This design was run with a modified .lib file in place of the original IHP SG13G2 PDK's. Gate delays, capacitances and power were changed (see the excerpt below), so these are not the results of the original IHP SG13G2. The PDK's .lef, .gds and wire RC files are unchanged.

$ cat config.mk
export PLATFORM = ihp-sg13g2
export DESIGN_NAME = lcd_write_controller_flat
export DESIGN_NICKNAME = d
export VERILOG_FILES = /design/src/rtl/lcd_write_controller_if.sv /design/src/rtl/lcd_write_controller.sv /design/src/flat_wrapper.sv
export SDC_FILE = /design/constraint.sdc
export NUM_CORES = 1
export LEC_CHECK = 0
export BUFFER_PORTS_ARGS = -buffer_cell sg13g2_buf_2
export CORE_MARGIN = 30
export CORE_UTILIZATION = 50
export DETAILED_ROUTE_END_ITERATION = 10
export HOLD_SLACK_MARGIN = 0.03
export LIB_FILES = /design/modified/sg13g2_stdcell_typ_1p20V_25C.lib
export PLACE_DENSITY = 0.76
export SETUP_SLACK_MARGIN = 0.1
export SLEW_MARGIN = 20
export SYNTH_ARGS = -nofsm -noshare
export SYNTH_HDL_FRONTEND = slang
export SYNTH_SLANG_ARGS = --single-unit
$ cat constraint.sdc
create_clock -name clk -period 1.7 [get_ports clk]
set_input_delay 0.085 -clock clk [delete_from_list [all_inputs] [get_ports clk]]
set_output_delay 0.085 -clock clk [all_outputs]
set_load 0.02 [all_outputs]
$ cat src/rtl/lcd_write_controller_if.sv
`default_nettype none
//------------------------------------------------------------------------------
// Module   : lcd_write_controller_if
// Brief    : Command/handshake and LCD pin bundle for lcd_write_controller.
//            The master side issues command words; the slave side is the
//            controller that drives the LCD pins.
// Revision : 1.0 - initial release
//------------------------------------------------------------------------------
interface lcd_write_controller_if;
   logic [9:0] lcd_data;   // [9]=RS, [8]=reserved, [7:0]=DB
   logic       start;
   logic       finish;
   logic       ready;
   logic       lcd_rs;
   logic       lcd_rw;
   logic       lcd_e;
   logic [7:0] lcd_db;

   modport master (
      output lcd_data, start,
      input  finish, ready, lcd_rs, lcd_rw, lcd_e, lcd_db
   );

   modport slave (
      input  lcd_data, start,
      output finish, ready, lcd_rs, lcd_rw, lcd_e, lcd_db
   );
endinterface
`default_nettype wire

$ cat src/rtl/lcd_write_controller.sv
`default_nettype none
//------------------------------------------------------------------------------
// Module   : lcd_write_controller
// Brief    : HD44780-compatible 8-bit write sequencer. Runs the power-on init
//            sequence, then accepts one command/data word per start strobe
//            and returns a one-cycle finish pulse when the write has settled.
// Revision : 1.0 - initial release
//------------------------------------------------------------------------------
module lcd_write_controller #(
   parameter int SETUP_CYC     = 2,
   parameter int E_HIGH_CYC    = 12,
   parameter int HOLD_CYC      = 2,
   parameter int EXEC_CYC      = 2000,
   parameter int LONG_EXEC_CYC = 80000,
   parameter int INIT_WAIT_CYC = 750000,
   parameter int CNT_W         = 20
) (
   input  wire logic                   clk,
   input  wire logic                   rst,   // asynchronous, active low
   lcd_write_controller_if.slave       bus
);

   typedef enum logic [2:0] {
      S_INIT_WAIT = 3'd0,
      S_SETUP     = 3'd1,
      S_E_HIGH    = 3'd2,
      S_HOLD      = 3'd3,
      S_EXEC      = 3'd4,
      S_DONE      = 3'd5,
      S_IDLE      = 3'd6
   } state_t;

   // Counter reload values: a state lasting N cycles is entered with N-1.
   localparam logic [CNT_W-1:0] SETUP_LD     = CNT_W'(SETUP_CYC - 1);
   localparam logic [CNT_W-1:0] E_HIGH_LD    = CNT_W'(E_HIGH_CYC - 1);
   localparam logic [CNT_W-1:0] HOLD_LD      = CNT_W'(HOLD_CYC - 1);
   localparam logic [CNT_W-1:0] EXEC_LD      = CNT_W'(EXEC_CYC - 1);
   localparam logic [CNT_W-1:0] LONG_EXEC_LD = CNT_W'(LONG_EXEC_CYC - 1);
   // The counter comes out of reset at zero, so the first INIT_WAIT cycle
   // only arms it; the remaining INIT_WAIT_CYC-1 cycles are counted down.
   localparam logic [CNT_W-1:0] INIT_ARM_LD  = CNT_W'(INIT_WAIT_CYC - 2);
   localparam logic [CNT_W-1:0] CNT_ONE      = CNT_W'(1);

   state_t           state_q, state_d;
   logic [CNT_W-1:0] cnt_q, cnt_d;
   logic [1:0]       init_idx_q, init_idx_d;
   logic             init_done_q, init_done_d;
   logic             armed_q, armed_d;
   logic             rs_q, rs_d;
   logic [7:0]       db_q, db_d;
   logic             e_q, e_d;
   logic             finish_q, finish_d;
   logic             ready_q, ready_d;

   logic             cnt_zero;
   logic             long_exec;
   logic             reserved_unused;

   // Bit 8 of the command word carries no meaning for this block.
   assign reserved_unused = bus.lcd_data[8];

   // Power-on init commands: function set, display on, clear, entry mode.
   function automatic logic [7:0] init_cmd(input logic [1:0] idx);
      case (idx)
         2'd0:    init_cmd = 8'h38;
         2'd1:    init_cmd = 8'h0C;
         2'd2:    init_cmd = 8'h01;
         default: init_cmd = 8'h06;
      endcase
   endfunction

   assign cnt_zero = (cnt_q == '0);
   // Clear display (0x01) and return home (0x02/0x03) need the long wait.
   assign long_exec = !rs_q && (db_q[7:2] == 6'd0) && (db_q[1:0] != 2'd0);

   // Next-state, counter and latched-bus logic.
   always_comb begin
      state_d     = state_q;
      cnt_d       = cnt_zero ? cnt_q : (cnt_q - CNT_ONE);
      init_idx_d  = init_idx_q;
      init_done_d = init_done_q;
      armed_d     = armed_q;
      rs_d        = rs_q;
      db_d        = db_q;

      case (state_q)
         S_INIT_WAIT: begin
            if ((armed_q && cnt_zero) || (!armed_q && (INIT_WAIT_CYC < 2))) begin
               state_d = S_SETUP;
               cnt_d   = SETUP_LD;
               rs_d    = 1'b0;
               db_d    = init_cmd(init_idx_q);
               armed_d = 1'b1;
            end else if (!armed_q) begin
               armed_d = 1'b1;
               cnt_d   = INIT_ARM_LD;
            end
         end
         S_SETUP: begin
            if (cnt_zero) begin
               state_d = S_E_HIGH;
               cnt_d   = E_HIGH_LD;
            end
         end
         S_E_HIGH: begin
            if (cnt_zero) begin
               state_d = S_HOLD;
               cnt_d   = HOLD_LD;
            end
         end
         S_HOLD: begin
            if (cnt_zero) begin
               state_d = S_EXEC;
               cnt_d   = long_exec ? LONG_EXEC_LD : EXEC_LD;
            end
         end
         S_EXEC: begin
            if (cnt_zero) begin
               if (init_done_q) begin
                  state_d = S_DONE;
               end else if (init_idx_q == 2'd3) begin
                  state_d     = S_IDLE;
                  init_done_d = 1'b1;
               end else begin
                  state_d    = S_SETUP;
                  cnt_d      = SETUP_LD;
                  init_idx_d = init_idx_q + 2'd1;
                  rs_d       = 1'b0;
                  db_d       = init_cmd(init_idx_q + 2'd1);
               end
            end
         end
         S_DONE: begin
            state_d = S_IDLE;
         end
         S_IDLE: begin
            if (bus.start) begin
               state_d = S_SETUP;
               cnt_d   = SETUP_LD;
               rs_d    = bus.lcd_data[9];
               db_d    = bus.lcd_data[7:0];
            end
         end
         default: begin
            state_d = S_INIT_WAIT;
            cnt_d   = '0;
         end
      endcase
   end

   // Outputs are registered from the next state so they line up with it.
   always_comb begin
      e_d      = (state_d == S_E_HIGH);
      finish_d = (state_d == S_DONE);
      ready_d  = (state_d == S_IDLE);
   end

   // State, counter and output registers; reset aborts any transfer.
   always_ff @(posedge clk or negedge rst) begin
      if (!rst) begin
         state_q     <= S_INIT_WAIT;
         cnt_q       <= '0;
         init_idx_q  <= 2'd0;
         init_done_q <= 1'b0;
         armed_q     <= 1'b0;
         rs_q        <= 1'b0;
         db_q        <= 8'h00;
         e_q         <= 1'b0;
         finish_q    <= 1'b0;
         ready_q     <= 1'b0;
      end else begin
         state_q     <= state_d;
         cnt_q       <= cnt_d;
         init_idx_q  <= init_idx_d;
         init_done_q <= init_done_d;
         armed_q     <= armed_d;
         rs_q        <= rs_d;
         db_q        <= db_d;
         e_q         <= e_d;
         finish_q    <= finish_d;
         ready_q     <= ready_d;
      end
   end

   assign bus.lcd_rs = rs_q;
   assign bus.lcd_db = db_q;
   assign bus.lcd_e  = e_q;
   assign bus.lcd_rw = 1'b0;
   assign bus.finish = finish_q;
   assign bus.ready  = ready_q;

endmodule
`default_nettype wire

$ cat src/flat_wrapper.sv
// flat-port wrapper written by rule: the top's interface ports become plain ports
module lcd_write_controller_flat 
#(
   parameter int SETUP_CYC     = 2,
   parameter int E_HIGH_CYC    = 12,
   parameter int HOLD_CYC      = 2,
   parameter int EXEC_CYC      = 2000,
   parameter int LONG_EXEC_CYC = 80000,
   parameter int INIT_WAIT_CYC = 750000,
   parameter int CNT_W         = 20
)
  (clk, rst, bus_lcd_data, bus_start, bus_finish, bus_ready, bus_lcd_rs, bus_lcd_rw, bus_lcd_e, bus_lcd_db);
  lcd_write_controller_if bus_i ();
  input  wire logic clk;
  input  wire logic rst;
  input wire logic [$bits(bus_i.lcd_data)-1:0] bus_lcd_data;
  input wire logic [$bits(bus_i.start)-1:0] bus_start;
  output wire logic [$bits(bus_i.finish)-1:0] bus_finish;
  output wire logic [$bits(bus_i.ready)-1:0] bus_ready;
  output wire logic [$bits(bus_i.lcd_rs)-1:0] bus_lcd_rs;
  output wire logic [$bits(bus_i.lcd_rw)-1:0] bus_lcd_rw;
  output wire logic [$bits(bus_i.lcd_e)-1:0] bus_lcd_e;
  output wire logic [$bits(bus_i.lcd_db)-1:0] bus_lcd_db;
  assign bus_i.lcd_data = bus_lcd_data;
  assign bus_i.start = bus_start;
  assign bus_finish = bus_i.finish;
  assign bus_ready = bus_i.ready;
  assign bus_lcd_rs = bus_i.lcd_rs;
  assign bus_lcd_rw = bus_i.lcd_rw;
  assign bus_lcd_e = bus_i.lcd_e;
  assign bus_lcd_db = bus_i.lcd_db;
  lcd_write_controller #(.SETUP_CYC(SETUP_CYC), .E_HIGH_CYC(E_HIGH_CYC), .HOLD_CYC(HOLD_CYC), .EXEC_CYC(EXEC_CYC), .LONG_EXEC_CYC(LONG_EXEC_CYC), .INIT_WAIT_CYC(INIT_WAIT_CYC), .CNT_W(CNT_W)) u_core (.clk(clk), .rst(rst), .bus(bus_i));
endmodule
$ cat ihp-sg13g2_excerpts/config.mk
# Excerpt of ihp-sg13g2/config.mk
# A value set with ?= is a default, which the design's own settings replace.
export DONT_USE_CELLS += \
sg13g2_lgcp_1 \
sg13g2_sighold \
sg13g2_slgcp_1 \
sg13g2_dfrbp_2
export CORE_MARGIN ?= 17.5
export PLACE_DENSITY ?= 0.65
export MIN_ROUTING_LAYER    ?= Metal2
export MAX_ROUTING_LAYER    ?= Metal5
$ cat ihp-sg13g2_excerpts/tech.lef
# Excerpt of ihp-sg13g2/lef/sg13g2_tech.lef
LAYER Metal2
  TYPE ROUTING ;
  DIRECTION VERTICAL ;
  PITCH 0.48 ;
  WIDTH 0.20 ;
END Metal2
LAYER Metal3
  TYPE ROUTING ;
  DIRECTION HORIZONTAL ;
  PITCH 0.42 ;
  WIDTH 0.20 ;
END Metal3
LAYER Metal4
  TYPE ROUTING ;
  DIRECTION VERTICAL ;
  PITCH 0.48 ;
  WIDTH 0.20 ;
END Metal4
LAYER Metal5
  TYPE ROUTING ;
  DIRECTION HORIZONTAL ;
  PITCH 0.42 ;
  WIDTH 0.20 ;
END Metal5
# Excerpt of ihp-sg13g2/lef/sg13g2_stdcell.lef
SITE CoreSite
  CLASS CORE ;
  SIZE 0.48 BY 3.78 ;
END CoreSite
$ cat ihp-sg13g2_excerpts/setRC.tcl
# Excerpt of ihp-sg13g2/setRC.tcl
# kohm/um and pF/um, for estimates until the routed wires are extracted.
set_layer_rc -layer Metal2 -resistance 2.53519E-03 -capacitance 1.69121E-04
set_layer_rc -layer Metal3 -resistance 1.54329E-03 -capacitance 1.82832E-04
set_layer_rc -layer Metal4 -resistance 6.31424E-04 -capacitance 1.66454E-04
set_layer_rc -layer Metal5 -resistance 6.84051E-04 -capacitance 8.57431E-05
set_wire_rc -signal -resistance 2.07259E-03 -capacitance 1.73072E-04
set_wire_rc -clock -resistance 2.48603E-03 -capacitance 1.44812E-04
$ cat ihp-sg13g2_excerpts/modified/cells.lib
/* modified .lib: these are not the original PDK's values */
/* An excerpt, not the whole library; the values are the modified ones that the flow read. It holds,
   for a selection of cell families, the type with the most instances after synthesis of the first
   run. It also covers part of the worst setup path after synthesis of the first run. Delay tables
   are given for some arcs of that path, cut to the rows and columns near its slews and loads. Where
   several tables fit an arc's edges, the slowest sets its delay; tables that set no delay on this
   path are left out. The other tables are samples, cut to their first index points. Everything else
   is left out. */
/* /design/modified/sg13g2_stdcell_typ_1p20V_25C.lib (modified) */
library (sg13g2_stdcell_typ_1p20V_25C) {
  delay_model : table_lookup;
  capacitive_load_unit (1,pf);
  leakage_power_unit : "1pW";
  time_unit : "1ns";
  voltage_unit : "1V";
  input_threshold_pct_fall : 50;
  input_threshold_pct_rise : 50;
  nom_voltage : 1.2;
  output_threshold_pct_fall : 50;
  output_threshold_pct_rise : 50;
  slew_lower_threshold_pct_fall : 20;
  slew_lower_threshold_pct_rise : 20;
  slew_upper_threshold_pct_fall : 80;
  slew_upper_threshold_pct_rise : 80;
  power_lut_template (POWER_7x7ds1) {
    variable_1 : input_transition_time;
    variable_2 : total_output_net_capacitance;
  }
  lu_table_template (TIMING_DELAY_7x7ds1) {
    variable_1 : input_net_transition;
    variable_2 : total_output_net_capacitance;
  }
  power_lut_template (passive_POWER_7x1ds1) {
    variable_1 : input_transition_time;
  }
  cell (sg13g2_a21oi_1) {
    area : 9.072;
    cell_leakage_power : 182.018;
    pin (Y) {
      direction : "output";
      function : "!((A1*A2)+B1)";
      timing () {
        related_pin : "A1";
        timing_sense : negative_unate;
        timing_type : combinational;
        cell_rise (TIMING_DELAY_7x7ds1) {
          index_1 ("0.0186, 0.0966");
          index_2 ("0.001, 0.0234, 0.039");
          values ( \
            "0.0253315, 0.0964996, 0.145117", \
            "0.0392298, 0.114027, 0.162874" \
          );
        }
      }
    }
    pin (A1) {
      direction : "input";
      capacitance : 0.00310434;
    }
    pin (A2) {
      direction : "input";
      capacitance : 0.00314097;
    }
    pin (B1) {
      direction : "input";
      capacitance : 0.00296464;
    }
  }
  cell (sg13g2_and2_1) {
    area : 9.072;
    cell_leakage_power : 114.216;
    pin (X) {
      direction : "output";
      function : "(A*B)";
    }
    pin (A) {
      direction : "input";
      capacitance : 0.00249171;
    }
    pin (B) {
      direction : "input";
      capacitance : 0.0024854;
    }
  }
  cell (sg13g2_and4_1) {
    area : 14.5152;
    pin (X) {
      direction : "output";
      function : "(A*B*C*D)";
      timing () {
        related_pin : "C";
        timing_sense : positive_unate;
        timing_type : combinational;
        cell_rise (TIMING_DELAY_7x7ds1) {
          index_1 ("0.0966, 0.174, 0.3294");
          index_2 ("0.001, 0.0234, 0.039");
          values ( \
            "0.098391, 0.148493, 0.175757", \
            "0.111337, 0.162128, 0.189465", \
            "0.131719, 0.184405, 0.211954" \
          );
        }
      }
    }
    pin (A) {
      direction : "input";
      capacitance : 0.00232237;
    }
    pin (B) {
      direction : "input";
      capacitance : 0.00244587;
    }
    pin (C) {
      direction : "input";
      capacitance : 0.00244137;
    }
    pin (D) {
      direction : "input";
      capacitance : 0.00244917;
    }
  }
  cell (sg13g2_buf_1) {
    area : 7.2576;
    cell_leakage_power : 110.317;
    pin (X) {
      direction : "output";
      function : "A";
    }
    pin (A) {
      direction : "input";
      capacitance : 0.00228602;
    }
  }
  cell (sg13g2_buf_2) {
    area : 9.072;
    pin (X) {
      direction : "output";
      function : "A";
      timing () {
        related_pin : "A";
        timing_sense : positive_unate;
        timing_type : combinational;
        cell_rise (TIMING_DELAY_7x7ds1) {
          index_1 ("0.0186, 0.0966");
          index_2 ("0.001, 0.0468");
          values ( \
            "0.0285948, 0.064363", \
            "0.0476893, 0.0840087" \
          );
        }
      }
    }
    pin (A) {
      direction : "input";
      capacitance : 0.00264545;
    }
  }
  cell (sg13g2_dfrbpq_1) {
    area : 48.9888;
    cell_leakage_power : 413.518;
    pin (Q) {
      direction : "output";
      function : "IQ";
      timing () {
        related_pin : "CLK";
        timing_sense : non_unate;
        timing_type : rising_edge;
        cell_fall (TIMING_DELAY_7x7ds1) {
          index_1 ("0.0186, 0.0966");
          index_2 ("0.001, 0.0234, 0.039");
          values ( \
            "0.0971996, 0.131744, 0.153551", \
            "0.120893, 0.155517, 0.17741" \
          );
        }
      }
    }
    pin (CLK) {
      direction : "input";
      capacitance : 0.00193878;
      internal_power () {
        rise_power (passive_POWER_7x1ds1) {
          index_1 ("0.0186, 0.0966, 0.174");
          values ( \
            "0.0220936, 0.021321, 0.0213738" \
          );
        }
      }
    }
    pin (D) {
      direction : "input";
      capacitance : 0.000993734;
    }
    pin (RESET_B) {
      direction : "input";
      capacitance : 0.00356066;
    }
    ff (IQ,IQN) {
      clear : "RESET_B'";
      clocked_on : "CLK";
      next_state : "D";
    }
  }
  cell (sg13g2_inv_1) {
    area : 5.4432;
    cell_leakage_power : 64.2633;
    pin (Y) {
      direction : "output";
      function : "!(A)";
      timing () {
        related_pin : "A";
        timing_sense : negative_unate;
        timing_type : combinational;
        cell_rise (TIMING_DELAY_7x7ds1) {
          index_1 ("0.0186, 0.0966, 0.174");
          index_2 ("0.001, 0.0234, 0.039");
          values ( \
            "0.0148066, 0.0611258, 0.0922586", \
            "0.02868, 0.0917129, 0.124086", \
            "0.0356107, 0.115942, 0.152091" \
          );
        }
      }
    }
    pin (A) {
      direction : "input";
      capacitance : 0.00237998;
    }
  }
  cell (sg13g2_mux2_1) {
    area : 18.144;
    cell_leakage_power : 184.754;
    pin (X) {
      direction : "output";
      function : "(!S*A0)+(S*A1)";
      timing () {
        related_pin : "S";
        timing_sense : negative_unate;
        timing_type : combinational;
        when : "(A0 * !A1)";
        cell_fall (TIMING_DELAY_7x7ds1) {
          index_1 ("0.0186, 0.0966");
          index_2 ("0.001, 0.0234");
          values ( \
            "0.108113, 0.159654", \
            "0.134154, 0.185638" \
          );
        }
      }
      internal_power () {
        related_pin : "S";
        rise_power (POWER_7x7ds1) {
          index_1 ("0.0186, 0.0966, 0.174");
          index_2 ("0.001, 0.0234, 0.039");
          values ( \
            "0.0147044, 0.0153209, 0.0153655", \
            "0.0145564, 0.0151417, 0.0152363", \
            "0.0145059, 0.0149765, 0.0150763" \
          );
        }
      }
    }
    pin (A0) {
      direction : "input";
      capacitance : 0.00255811;
    }
    pin (A1) {
      direction : "input";
      capacitance : 0.00265384;
    }
    pin (S) {
      direction : "input";
      capacitance : 0.00464629;
    }
  }
  cell (sg13g2_nand2_1) {
    area : 7.2576;
    cell_leakage_power : 91.8075;
    pin (Y) {
      direction : "output";
      function : "!(A*B)";
    }
    pin (A) {
      direction : "input";
      capacitance : 0.00225103;
    }
    pin (B) {
      direction : "input";
      capacitance : 0.00232293;
    }
  }
  cell (sg13g2_nand4_1) {
    area : 10.8864;
    pin (Y) {
      direction : "output";
      function : "!(A*B*C*D)";
      timing () {
        related_pin : "B";
        timing_sense : negative_unate;
        timing_type : combinational;
        cell_fall (TIMING_DELAY_7x7ds1) {
          index_1 ("0.0186, 0.0966");
          index_2 ("0.001, 0.0234");
          values ( \
            "0.0441584, 0.154503", \
            "0.0602048, 0.17436" \
          );
        }
      }
    }
    pin (A) {
      direction : "input";
      capacitance : 0.0022394;
    }
    pin (B) {
      direction : "input";
      capacitance : 0.00234807;
    }
    pin (C) {
      direction : "input";
      capacitance : 0.00236267;
    }
    pin (D) {
      direction : "input";
      capacitance : 0.00233949;
    }
  }
  cell (sg13g2_nor3_1) {
    area : 9.072;
    cell_leakage_power : 133.118;
    pin (Y) {
      direction : "output";
      function : "!(A+B+C)";
    }
    pin (A) {
      direction : "input";
      capacitance : 0.00216791;
    }
    pin (B) {
      direction : "input";
      capacitance : 0.00217603;
    }
    pin (C) {
      direction : "input";
      capacitance : 0.00208711;
    }
  }
  cell (sg13g2_nor4_2) {
    area : 21.7728;
    pin (Y) {
      direction : "output";
      function : "!(A+B+C+D)";
      timing () {
        related_pin : "A";
        timing_sense : negative_unate;
        timing_type : combinational;
        cell_rise (TIMING_DELAY_7x7ds1) {
          index_1 ("0.0186, 0.0966, 0.174");
          index_2 ("0.001, 0.0468, 0.078");
          values ( \
            "0.0911873, 0.316613, 0.467805", \
            "0.112061, 0.337938, 0.489673", \
            "0.125717, 0.353956, 0.505863" \
          );
        }
      }
    }
    pin (A) {
      direction : "input";
      capacitance : 0.00414639;
    }
    pin (B) {
      direction : "input";
      capacitance : 0.00411636;
    }
    pin (C) {
      direction : "input";
      capacitance : 0.00408388;
    }
    pin (D) {
      direction : "input";
      capacitance : 0.00398446;
    }
  }
  cell (sg13g2_o21ai_1) {
    area : 9.072;
    cell_leakage_power : 162.099;
    pin (Y) {
      direction : "output";
      function : "!((A1+A2)*B1)";
      timing () {
        related_pin : "A2";
        timing_sense : negative_unate;
        timing_type : combinational;
        cell_rise (TIMING_DELAY_7x7ds1) {
          index_1 ("0.0186, 0.0966");
          index_2 ("0.001, 0.0234");
          values ( \
            "0.0485416, 0.179582", \
            "0.0729548, 0.209153" \
          );
        }
      }
      internal_power () {
        related_pin : "B1";
        rise_power (POWER_7x7ds1) {
          index_1 ("0.0186, 0.0966, 0.174");
          index_2 ("0.001, 0.0234, 0.039");
          values ( \
            "0.00231303, 0.00301445, 0.00300404", \
            "0.00210356, 0.00269209, 0.00274531", \
            "0.00230607, 0.00249452, 0.00268075" \
          );
        }
      }
    }
    pin (A1) {
      direction : "input";
      capacitance : 0.00252866;
    }
    pin (A2) {
      direction : "input";
      capacitance : 0.00250545;
    }
    pin (B1) {
      direction : "input";
      capacitance : 0.00240722;
    }
  }
  cell (sg13g2_or2_1) {
    area : 9.072;
    cell_leakage_power : 130.98;
    pin (X) {
      direction : "output";
      function : "(A+B)";
      timing () {
        related_pin : "A";
        timing_sense : positive_unate;
        timing_type : combinational;
        cell_rise (TIMING_DELAY_7x7ds1) {
          index_1 ("0.0186, 0.0966");
          index_2 ("0.001, 0.0234, 0.039");
          values ( \
            "0.0484754, 0.105213, 0.142566", \
            "0.0804361, 0.137624, 0.175022" \
          );
        }
      }
    }
    pin (A) {
      direction : "input";
      capacitance : 0.0021725;
    }
    pin (B) {
      direction : "input";
      capacitance : 0.00202147;
    }
  }
  cell (sg13g2_tielo) {
    area : 7.2576;
    cell_leakage_power : 70.5746;
    pin (L_LO) {
      direction : "output";
      function : "0";
    }
  }
  cell (sg13g2_xnor2_1) {
    area : 14.5152;
    cell_leakage_power : 196.715;
    pin (Y) {
      direction : "output";
      function : "!(A^B)";
      timing () {
        related_pin : "A";
        timing_sense : non_unate;
        timing_type : combinational;
        cell_rise (TIMING_DELAY_7x7ds1) {
          index_1 ("0.0186, 0.0966");
          index_2 ("0.001, 0.0234, 0.039");
          values ( \
            "0.041885, 0.14354, 0.212787", \
            "0.0630921, 0.168309, 0.237837" \
          );
        }
      }
    }
    pin (A) {
      direction : "input";
      capacitance : 0.00500339;
    }
    pin (B) {
      direction : "input";
      capacitance : 0.0045286;
    }
  }
}
# results with the modified .lib
**Use of the excerpt's cells after synthesis of the first run**

Cells by type:

| cell | count | area (um^2) |
|---|---|---|
| dfrbpq_1 | 39 | 1,910.6 |
| o21ai_1 | 27 | 244.9 |
| nor3_1 | 15 | 136.1 |
| nand2_1 | 13 | 94.3 |
| mux2_1 | 12 | 217.7 |
| buf_1 | 9 | 65.3 |
| inv_1 | 9 | 49.0 |
| xnor2_1 | 8 | 116.1 |
| a21oi_1 | 8 | 72.6 |
| or2_1 | 8 | 72.6 |
| and2_1 | 6 | 54.4 |
| nand4_1 | 4 | 43.5 |
| nor4_2 | 2 | 43.5 |
| buf_2 | 2 | 18.1 |
| and4_1 | 1 | 14.5 |
| tielo | 1 | 7.3 |
| other types (17) | 71 | 752.8 |
| total | 235 | 3,913.5 |

**Cell delays on the worst setup path before layout of the first run**

No wires, ideal clock.

- Kind: register to register
- Clock arrival at the launching flip-flop: 0.0000 ns

Arcs:

| cell | pins | edges | input slew (ns) | fanout | load capacitance (pF) | cell delay (ns) | arrival at the output (ns) |
|---|---|---|---|---|---|---|---|
| dfrbpq_1 | CLK -> Q | rise -> fall | 0.0000 | 6 | 0.0183 | 0.1182 | 0.1182 |
| nor4_2 | A -> Y | fall -> rise | 0.0404 | 4 | 0.0119 | 0.1506 | 0.2688 |
| and4_1 | C -> X | rise -> rise | 0.1318 | 1 | 0.0027 | 0.1081 | 0.3769 |
| buf_2 | A -> X | rise -> rise | 0.0235 | 5 | 0.0175 | 0.0427 | 0.4196 |
| nand4_1 | B -> Y | rise -> fall | 0.0240 | 1 | 0.0024 | 0.0520 | 0.4716 |
| o21ai_1 | A2 -> Y | fall -> rise | 0.0429 | 1 | 0.0027 | 0.0661 | 0.5377 |
| buf_2 | A -> X | rise -> rise | 0.0556 | 10 | 0.0450 | 0.0722 | 0.6100 |
| mux2_1 | S -> X | rise -> fall | 0.0514 | 1 | 0.0010 | 0.1191 | 0.7290 |

- Arrival: 0.7290 ns
- Data required time: 1.6250 ns
- Slack: 0.8960 ns

# results with the modified .lib
==> impl_results.md, run 1 <==
- CP endpoint kind: register
- DRT Metal2 WL: 3890 um
- Drt pass-1 iters: 4
- CTS tree: done
- Final ANT Viol Nets: 0
- Number of synthesized register bits: 39
- DR iter-0 viols: ~100
- R2R Path End: u_core.bus.lcd_db[6]$_DFFE_PN0P_
- Kind of launch point of the worst setup path: register
- Worst path cell trace: nor4_2 -> and4_1 -> nand4_1 -> o21ai_1 -> buf_1 -> mux2_1
- Resized cells post-CTS: 0
- Reg-to-reg startpoint: u_core.cnt_q[0]$_DFF_PN0_
- Commonest register cell after synthesis: dfrbpq_1
- CP max stage delay: between 0.15 and 0.2 ns
- Max-cap viol count: 0
- Clock Sinks: 39
- CP Class: reg -> reg
- Largest net degree at the start of global routing: 9
- Metal4 routed WL: around 160 um
- Fin nets: 284
- Final setup violation count: 0
- Share of layout cells above drive strength 1: between 10% and 20%
- Post-CTS Hold Buffers: 0
- Number of vias per cell: ~6.5
- Worst-Margin Slew: roughly 0.24 ns
- Initial Utilization: 51.2%
- Mean Syn Cell Area: about 17 sq um
- RSZ-0062 raised after global routing: no
- Cell Area, Synth: 0.00391 sq mm
- Die area: ~0.022 sq mm
- Post-synth top area share: between 40% and 50%
- Slew HR: between 90% and 100%
- Post-Synthesis Cells: 235
- Yosys cell types: 33
- Post-DP HPWL: approximately 5300 um
- FMAX: about 0.97 GHz
- Diodes inserted: 0
- Max-fanout violation count: 0
- Leak Pwr: about 270 nW
- Row cnt: 23
- Skew final: around 0.0038 ns
- Setup slack, reg-to-reg: around 0.67 ns
- Crit-path slowest cell: nor4_2
- Via count: around 1800
- Hold WC Path Type: in -> async
- Placer congestion estimate: roughly 0.46
- Clk buf depth: 2
- YS warnings: 1
- Floorplan core area: ~0.0076 sq mm
- Commonest non-fill, non-tap cell in the layout: dfrbpq_1
- Setup bufs post-CTS: 0
- Ports: 26
- WP data required: about 1.7 ns
- Synth area leaders: dfrbpq_1 (49%), o21ai_1 (6.3%), mux2_1 (5.6%), nor3_1 (3.5%), xnor2_1 (3.0%)
- Sequential area share after synthesis: ~49%
- Crit path from: u_core.cnt_q[0]$_DFF_PN0_
- Syn nets: around 250
- CTS root buffer: buf_4
- Area Growth Syn to Fin: 8.95%
- Total gr overflow: 0
- Vias in the first global route: 1798
- Die width: between 100 and 150 um
- Commonest non-fill, non-tap cells in the layout: dfrbpq_1 (39), o21ai_1 (27), buf_2 (23)
- TAP cells: 0
- Place WS: approximately 0.67 ns
- Power Density: around 650 mW/mm^2
- Final Hold Fails: 0
- Worst reg2reg path depth: 6
- Routed wire per std cell: roughly 25 um
- Port buffer count: 23
- Clk Latency, worst-skew pair: roughly 0.1 ns
- Final min period: between 1 and 1.5 ns
- DRC: 0
- Num CTS Buffers: 9
- H-Tree Depth: 3
- Metal3 WL: ~2700 um
- Fin. max-slew vios: 0
- Period utilisation layout: about three fifths
- Final WL: 6810 um
- Status: finished clean
- Maximum resistive drop on vdd: around 4500 uV
- Crit path max fanout: 8
- Setup WS post-layout: between 0.6 and 0.7 ns
- Die height: between 100 and 150 um
- Number of antenna violations at the first check in global routing: 0
- Global-route wire length before repair: 10700 um
- WP data arrival: roughly 1.1 ns
- Sum Neg Setup Slack: 0 ns
- Clock slew at reported path FFs: 0.02 ns
- Total GRT Usage: approximately 4.3%
- Largest area contributor in the netlist: dfrbpq_1
## through the flow
stage / hold slack (ns) / utilization, % / instance area [sq um] / total power [mW] / std cells
3_3_place_gp: 0.181 / 54.0 / 4130 / 2.40 / 260
2_1_floorplan: 0.146 / - / 3910 / 2.39 / 235
3_5_place_dp: 0.185 / 54.0 / 4130 / 2.40 / 260
6_report: 0.0953 / 55.8 / 4260 / 2.78 / 270
5_1_grt: 0.0850 / 55.8 / 4260 / 2.83 / 270
4_1_cts: 0.0913 / 55.8 / 4260 / 2.79 / 270
## cell usage after synthesis, drive strengths merged (6+ instances only)
cell type   n
dfrbpq     39
a21oi       8
xnor2       8
buf        12
nand2      14
nand2b      8
and2        6
nor2b       7
o21ai      27
or2         8
inv         9
mux2       12
nor4        9
nor2       15
a21o        6
nor3       15
## how the worst max path moves through the flow
stage,slack [ns],cells past startpoint,to
2_1_floorplan,0.90,7,u_core.bus.lcd_db[0]$_DFFE_PN0P_
3_3_place_gp,0.68,6,u_core.bus.lcd_db[5]$_DFFE_PN0P_
3_5_place_dp,0.67,6,u_core.bus.lcd_db[5]$_DFFE_PN0P_
4_1_cts,0.67,6,u_core.bus.lcd_db[5]$_DFFE_PN0P_
5_1_grt,0.59,5,u_core.cnt_q[10]$_DFF_PN0_
6_report,0.67,6,u_core.bus.lcd_db[6]$_DFFE_PN0P_
## state kept, by name, summed over array words and instances, names as in the netlist, 2 cells and up
register,flops
u_core.cnt_q,20
u_core.state_q,3
u_core.bus.lcd_db,8
u_core.init_idx_q,2
## worst max-delay path: cells and delay by family (launching register included)
family / cells / cell delay [ns]
AO/OA/AOI/OAI: 1 / 0.13
buffers and inverters: 1 / 0.12
flip-flops: 1 / 0.14
multiplexers: 1 / 0.14
AND/OR/NAND/NOR: 3 / 0.43
## logic make-up after synthesis
logic type,synth area share [%]
muxes,5.56
buffers and inverters,3.76
and+or+nand+nor,25.0
DFF,48.8
AOI/OAI and AO/OA,11.8
other,0.185
xor gates and xnor gates,4.82
## layer usage
metal	up-vias	share of wire, %	track usage (%)
Metal1	924	-	-
Metal2	786	57	11.6
Metal3	38	40	6.14
Metal4	5	2.4	0.0412
Metal5	-	0.24	0.0162
## area by class of cell
type,count,area [sq um]
Tie cell,1,7.26
Multi-Input combinational cell,174,1850
Inverter,9,49.0
Fill cell,421,3370
Timing Repair Buffer,37,310
Sequential cell,39,1910
Clock buffer,10,138
## power by group
group,total [mW],internal [mW],switching (mW)
Sequential,2.37,2.37,0
Clock,0.390,0.219,0.171
Combinational,0.0210,0.00880,0.0122
(Power assumes the default switching activity.)
==> inputs of run 2 (changes only) <==
Settings changed: PLACE_DENSITY 0.76 to 0.79.
Clock period 1.7 ns to 0.8 ns, I/O delays scaled along.
# results with the modified .lib
==> run 2 against run 1 <==
  * The run now ends with negative setup slack unresolved
  * Power grew 120%
  * Core utilization grew 9.8 points
  * Non-clock buffer count grew 58
  * Flip-flop and latch count is the same
  * Setup slack lost 0.68 ns
  * First-iteration DRC count grew 56%
  * Fmax grew 27%
  * Clock power grew 150%
  * Register-to-register slack lost 0.68 ns
  * Clock skew grew 0.00062 ns
  * Final cell count grew 24%
  * Critical path type unchanged
  * Largest power group unchanged
==> impl_results.md, run 2 (synthesized netlist as in run 1, its figures left out) <==
- Status: complete, but fails checks
- Failing checks: negative setup slack
- Vias in the first global route: 1995
- Metal3 WL: roughly 2900 um
- Largest register FFs: 20
- Die area: about 0.022 sq mm
- Commonest non-fill, non-tap cell in the layout: buf_1
- CTS tree: done
- Number of antenna violations at the first check in global routing: 0
- Diodes inserted: 0
- Fin. max-slew vios: 0
- Setup slack, reg-to-reg: -0.02 ns
- Final Hold Fails: 0
- WHS: 0.0436 ns
- H-Tree Depth: 3
- Largest net degree at the start of global routing: 9
- Share of layout cells above drive strength 1: between 20% and 30%
- Place WS: -0.0181 ns
- Total power: 6.05 mW
- Post-DP HPWL: around 5700 um
- Max-cap viol count: 0
- CP Class: reg -> reg
- Routed wire per std cell: between 20 and 25 um
- Kind of launch point of the worst setup path: register
- DRC: 0
- Hold WC Path Type: in -> async
- Final min period: 0.816 ns
- Period utilisation layout: 102%
- Port buffer count: 23
- Global-route wire length before repair: roughly 12000 um
- Clk buf depth: 2
- Drt pass-1 iters: 4
- Final setup violation count: 2
- CP max stage delay: ~0.14 ns
- Skew final: 0.00442 ns
- TAP cells: 0
- Floorplan core area: approximately 0.0076 sq mm
- Final WL: slightly below 8000 um
- Fin area: about 0.0050 sq mm
- Total GRT Usage: slightly below 5%
- GR Util Metal2: a little over an eighth
- Critical Path Most Common Cell: buf_2
- DRT Metal2 WL: roughly 4500 um
- Number of vias per cell: slightly above 6
- Max-fanout violation count: 0
- CTS root buffer: buf_4
- Commonest non-fill, non-tap cells in the layout: buf_1 (56), buf_2 (38), dfrbpq_1 (35)
- Most flops, register: u_core.cnt_q
- Final ANT Viol Nets: 0
- Sum Neg Setup Slack: -0.0291 ns
- DR iter-0 viols: ~150
- Post-Layout Cell Count: ~330
- Setup WS post-layout: -0.0158 ns
- Slew HR: between 90% and 100%
- Fin nets: 342
- Die width: ~150 um
- Finished Core Util: approximately 66%
- Power Density: around 1200 mW/mm^2
- WP data required: 0.83 ns
- Clk Latency, worst-skew pair: between 0.1 and 0.15 ns
- Busiest grt layer: Metal2
- FMAX: ~1.2 GHz
- Metal4 routed WL: approximately 370 um
- Initial Utilization: roughly half
- Worst path cell trace: nor4_2 -> buf_2 -> nand4_1 -> buf_4 -> buf_8 -> buf_16 -> or4_1 -> nand3_1 -> buf_2 -> buf_1 -> and2_1
- Total gr overflow: 0
- Metal3 global-route usage: 6.49%
- WP data arrival: ~0.85 ns
- Maximum resistive drop on vdd: slightly below 9000 uV
- Die height: between 100 and 150 um
- Placer congestion estimate: ~0.47
- Area Growth Syn to Fin: 28.0%
- CP endpoint kind: register
- Clock slew at reported path FFs: approximately 0.02 ns
- Placed Area: about 0.0044 sq mm
- Row cnt: 23
- Clock Sinks: 39
- Leak Pwr: between 200 and 250 nW
- Num CTS Buffers: 9
- Ports: 26
- Metal4 Use GR: 0%
- Via count: approximately 2000
- RSZ-0062 raised after global routing: yes
- Worst-Margin Slew: around 0.15 ns
- Crit path max fanout: 6
- Number of placed instances, taps included: between 200 and 300
- Crit-path slowest cell: nor4_2
-- run 2: path summary, 6_finish.rpt --
path | end | cells after the start | start
max in group asynchronous | u_core.cnt_q[1]$_DFF_PN0_ | 3 | rst
min in group clk | u_core.bus.lcd_db[5]$_DFFE_PN0P_ | 4 | bus_lcd_data[5]
min reg2reg | u_core.cnt_q[19]$_DFF_PN0_ | 2 | u_core.cnt_q[19]$_DFF_PN0_
min | u_core.cnt_q[15]$_DFF_PN0_ | 1 | rst
max reg2reg | u_core.bus.finish$_DFF_PN0_ | 11 | u_core.cnt_q[0]$_DFF_PN0_
max | u_core.bus.finish$_DFF_PN0_ | 11 | u_core.cnt_q[0]$_DFF_PN0_
-- run 2: critical path, delay by kind of cell, from the launching register on --
kind / cells / cell delay, ns
AND/OR/NAND/NOR: 5 / 0.40
buffers and inverters: 6 / 0.25
flip-flops: 1 / 0.11
-- run 2: what timing repair did --
item,4_1_cts,5_1_grt
setup buffers,18,6
resized for setup,24,15
pin swaps,30,16
hold buffers,0,0
endpoints found under the setup margin,34,37
-- run 2: where the power goes --
part,switching [mW],internal (mW)
Combinational,0.0259,0.0195
Clock,0.404,0.559
Sequential,0,5.04
Total,0.430,5.62
-- run 2: final cells by class --
class / count / area [sq um]
inverter: 9 / 50.8
fill: 360 / 2630
clock buffer: 16 / 181
sequential: 39 / 1920
multi-input combinational: 174 / 1950
tie: 1 / 7.26
timing repair buffer: 95 / 902
-- run 2: layer usage --
metal   share of wire, %  up-vias
Metal2                58      918
Metal4               4.7        0
Metal1                 -     1047
Metal5                 0        -
Metal3                37       83
==> inputs of run 3 (changes only) <==
Settings changed: PLACE_DENSITY 0.79 to 0.76.
Clock period 0.8 ns to 0.9 ns, I/O delays scaled along.
# results with the modified .lib
==> run 3 against run 2 <==
  * The flow now finishes without violations
  * Register-to-register slack improved by 0.099 ns
  * Power is 13% lower
  * Sequential share of layout area is 1.9 points higher
  * Final cell count is 7.2% lower
  * Fmax about the same
  * Critical path depth is 2 lower
  * Flip-flop and latch count is the same
  * Core utilization decreased by 3.1 points
  * Clock power fell by 23%
  * Wire length down 3.6%
  * Highest routed layer is now Metal5
==> impl_results.md, run 3 (synthesized netlist as in run 1, its figures left out) <==
- Status: finished clean
- Kind of launch point of the worst setup path: register
- Commonest non-fill, non-tap cell in the layout: buf_2
- Final Hold Fails: 0
- Diodes inserted: 0
- Reg-to-reg startpoint: u_core.cnt_q[13]$_DFF_PN0_
- R2R Path End: u_core.bus.lcd_db[3]$_DFFE_PN0P_
- DR iter-0 viols: 126
- H-Tree Depth: 3
- Max-fanout violation count: 0
- CP max stage delay: approximately 0.12 ns
- Finished Core Util: between 60% and 70%
- Fin. max-slew vios: 0
- Placed Area: roughly 0.0043 sq mm
- Commonest non-fill, non-tap cells in the layout: buf_2 (39), dfrbpq_1 (36), buf_1 (33)
- Largest register FFs: 20
- Vias in the first global route: around 1900
- Num CTS Buffers: 9
- Critical path destination: u_core.bus.lcd_db[3]$_DFFE_PN0P_
- Crit-path slowest cell: mux2_1
- Metal4 routed WL: approximately 260 um
- RSZ-0062 raised after global routing: yes
- Row cnt: 23
- Clock Power Share: about 14%
- Setup slack, reg-to-reg: ~0.083 ns
- CP Class: reg -> reg
- Total gr overflow: 0
- Post-CTS Hold Buffers: 0
- DRC: 0
- Final setup violation count: 0
- Largest net degree at the start of global routing: 9
- Clock Sinks: 39
- Port buffer count: 23
- Number of vias per cell: approximately 6.2
- DRT Metal2 WL: 4340 um
- Fin nets: between 300 and 400
- Drt pass-1 iters: 4
- WP data arrival: about 0.84 ns
- Post-DP HPWL: about 5500 um
- Clk Latency, worst-skew pair: around 0.1 ns
- CTS tree: done
- Most flops, register: u_core.cnt_q
- Sw Pwr: about 350 uW
- Setup WS post-layout: roughly 0.083 ns
- Worst path cell trace: nor4_2 -> buf_2 -> buf_1 -> and4_1 -> nand4_1 -> o21ai_1 -> buf_2 -> buf_8 -> mux2_1
- Period utilisation layout: around 91%
- TAP cells: 0
- Critical Path Most Common Cell: buf_2
- Cell internal pwr: just under 5 mW
- Crit path from: u_core.cnt_q[13]$_DFF_PN0_
- CTS root buffer: buf_4
- Worst-Margin Slew: 0.187 ns
- WHS: 0.0631 ns
- Floorplan core area: 0.00764 sq mm
- Post-Layout Cell Count: just over 300
- Combinational fraction of design power: 0.8%
- Maximum resistive drop on vdd: a little over 7000 uV
- Die width: ~150 um
- Die area: 0.0220 sq mm
- Die height: ~150 um
- Final min period: between 0.8 and 0.9 ns
- Slew HR: between 90% and 100%
- Clk buf depth: 2
- Top routing layer in use: Metal5
- Number of placed instances, taps included: around 280
- Via count: about 1900
- Total power: approximately 5.3 mW
- Ports: 26
- Routed wire per std cell: between 20 and 25 um
- Global-route wire length before repair: about 11000 um
- Leak Pwr: ~240 nW
- Place WS: ~0.019 ns
- CP endpoint kind: register
- Sum Neg Setup Slack: 0 ns
- Power Density: roughly 1100 mW/mm^2
- Fin area: 0.00478 sq mm
- Sequential Power Share: about 85%
- Initial Utilization: between 50% and 60%
- Metal3 WL: ~2900 um
- Hold WC Path Type: in -> async
- Switching part of the total: roughly 6.7%
- Max-cap viol count: 0
- Crit path max fanout: 4
- Skew final: 0.00320 ns
- Area Growth Syn to Fin: 22.0%
- Clock slew at reported path FFs: about 0.02 ns
- FMAX: 1.22 GHz
- WP data required: between 0.9 and 1 ns
- Total GRT Usage: around 4.6%
- Share of layout cells above drive strength 1: 24.8%
- Final WL: approximately 7500 um
- Final ANT Viol Nets: 0
- Worst reg2reg path depth: 9
- Placer congestion estimate: about 0.47
- Number of antenna violations at the first check in global routing: 0
- Fillers: 378
[run 3: worst max-delay path: cells and delay by family, from the launching register on]
kind                   cells  cell delay (ns)
AOI/OAI and AO/OA          1             0.08
buffers and inverters      4             0.18
DFF                        1             0.11
muxes                      1             0.12
and+or+nand+nor            3             0.24
[run 3: per-layer routing]
metal	GRT usage (%)	up-vias
Metal1	-	1010
Metal2	12.3	849
Metal3	6.49	58
Metal4	0.0206	2
Metal5	0.0487	-
[run 3: final cells by class]
cell class | instances | area (sq um) | area share, %
repair buffers | 77 | 719 | 15.0
inverters | 9 | 49.0 | 1.03
clock buffers | 10 | 138 | 2.89
tie cells | 1 | 7.26 | 0.152
flip-flops and latches | 39 | 1920 | 40.1
multi-input cells | 174 | 1950 | 40.8
[run 3: worst min path at each step]
| stage | startpoint | end | slack (ns) |
|---|---|---|---|
| after floorplan | rst | u_core.armed_q$_DFFE_PN0P_ | 0.11 |
| after global placement | rst | u_core.cnt_q[15]$_DFF_PN0_ | 0.17 |
| after detailed placement | rst | u_core.cnt_q[15]$_DFF_PN0_ | 0.17 |
| after CTS | rst | u_core.cnt_q[15]$_DFF_PN0_ | 0.06 |
| after global routing | rst | u_core.cnt_q[17]$_DFF_PN0_ | 0.06 |
| final | rst | u_core.cnt_q[15]$_DFF_PN0_ | 0.06 |
[run 3: repair_timing]
| action | CTS | global route |
|---|---|---|
| setup endpoints to repair | 22 | 36 |
| setup buffers | 10 | 11 |
| resized for setup | 7 | 32 |
| pin swaps | 16 | 27 |
[run 3: power by group through the flow]
stage                     Clock, mW  Combinational (mW)  Sequential, mW
final                         0.740              0.0405            4.48
after global routing          0.823              0.0440            4.48
after CTS                     0.756              0.0408            4.48
after detailed placement          0              0.0408            4.50
after global placement            0              0.0400            4.50
after floorplan                   0             0.00255            4.50
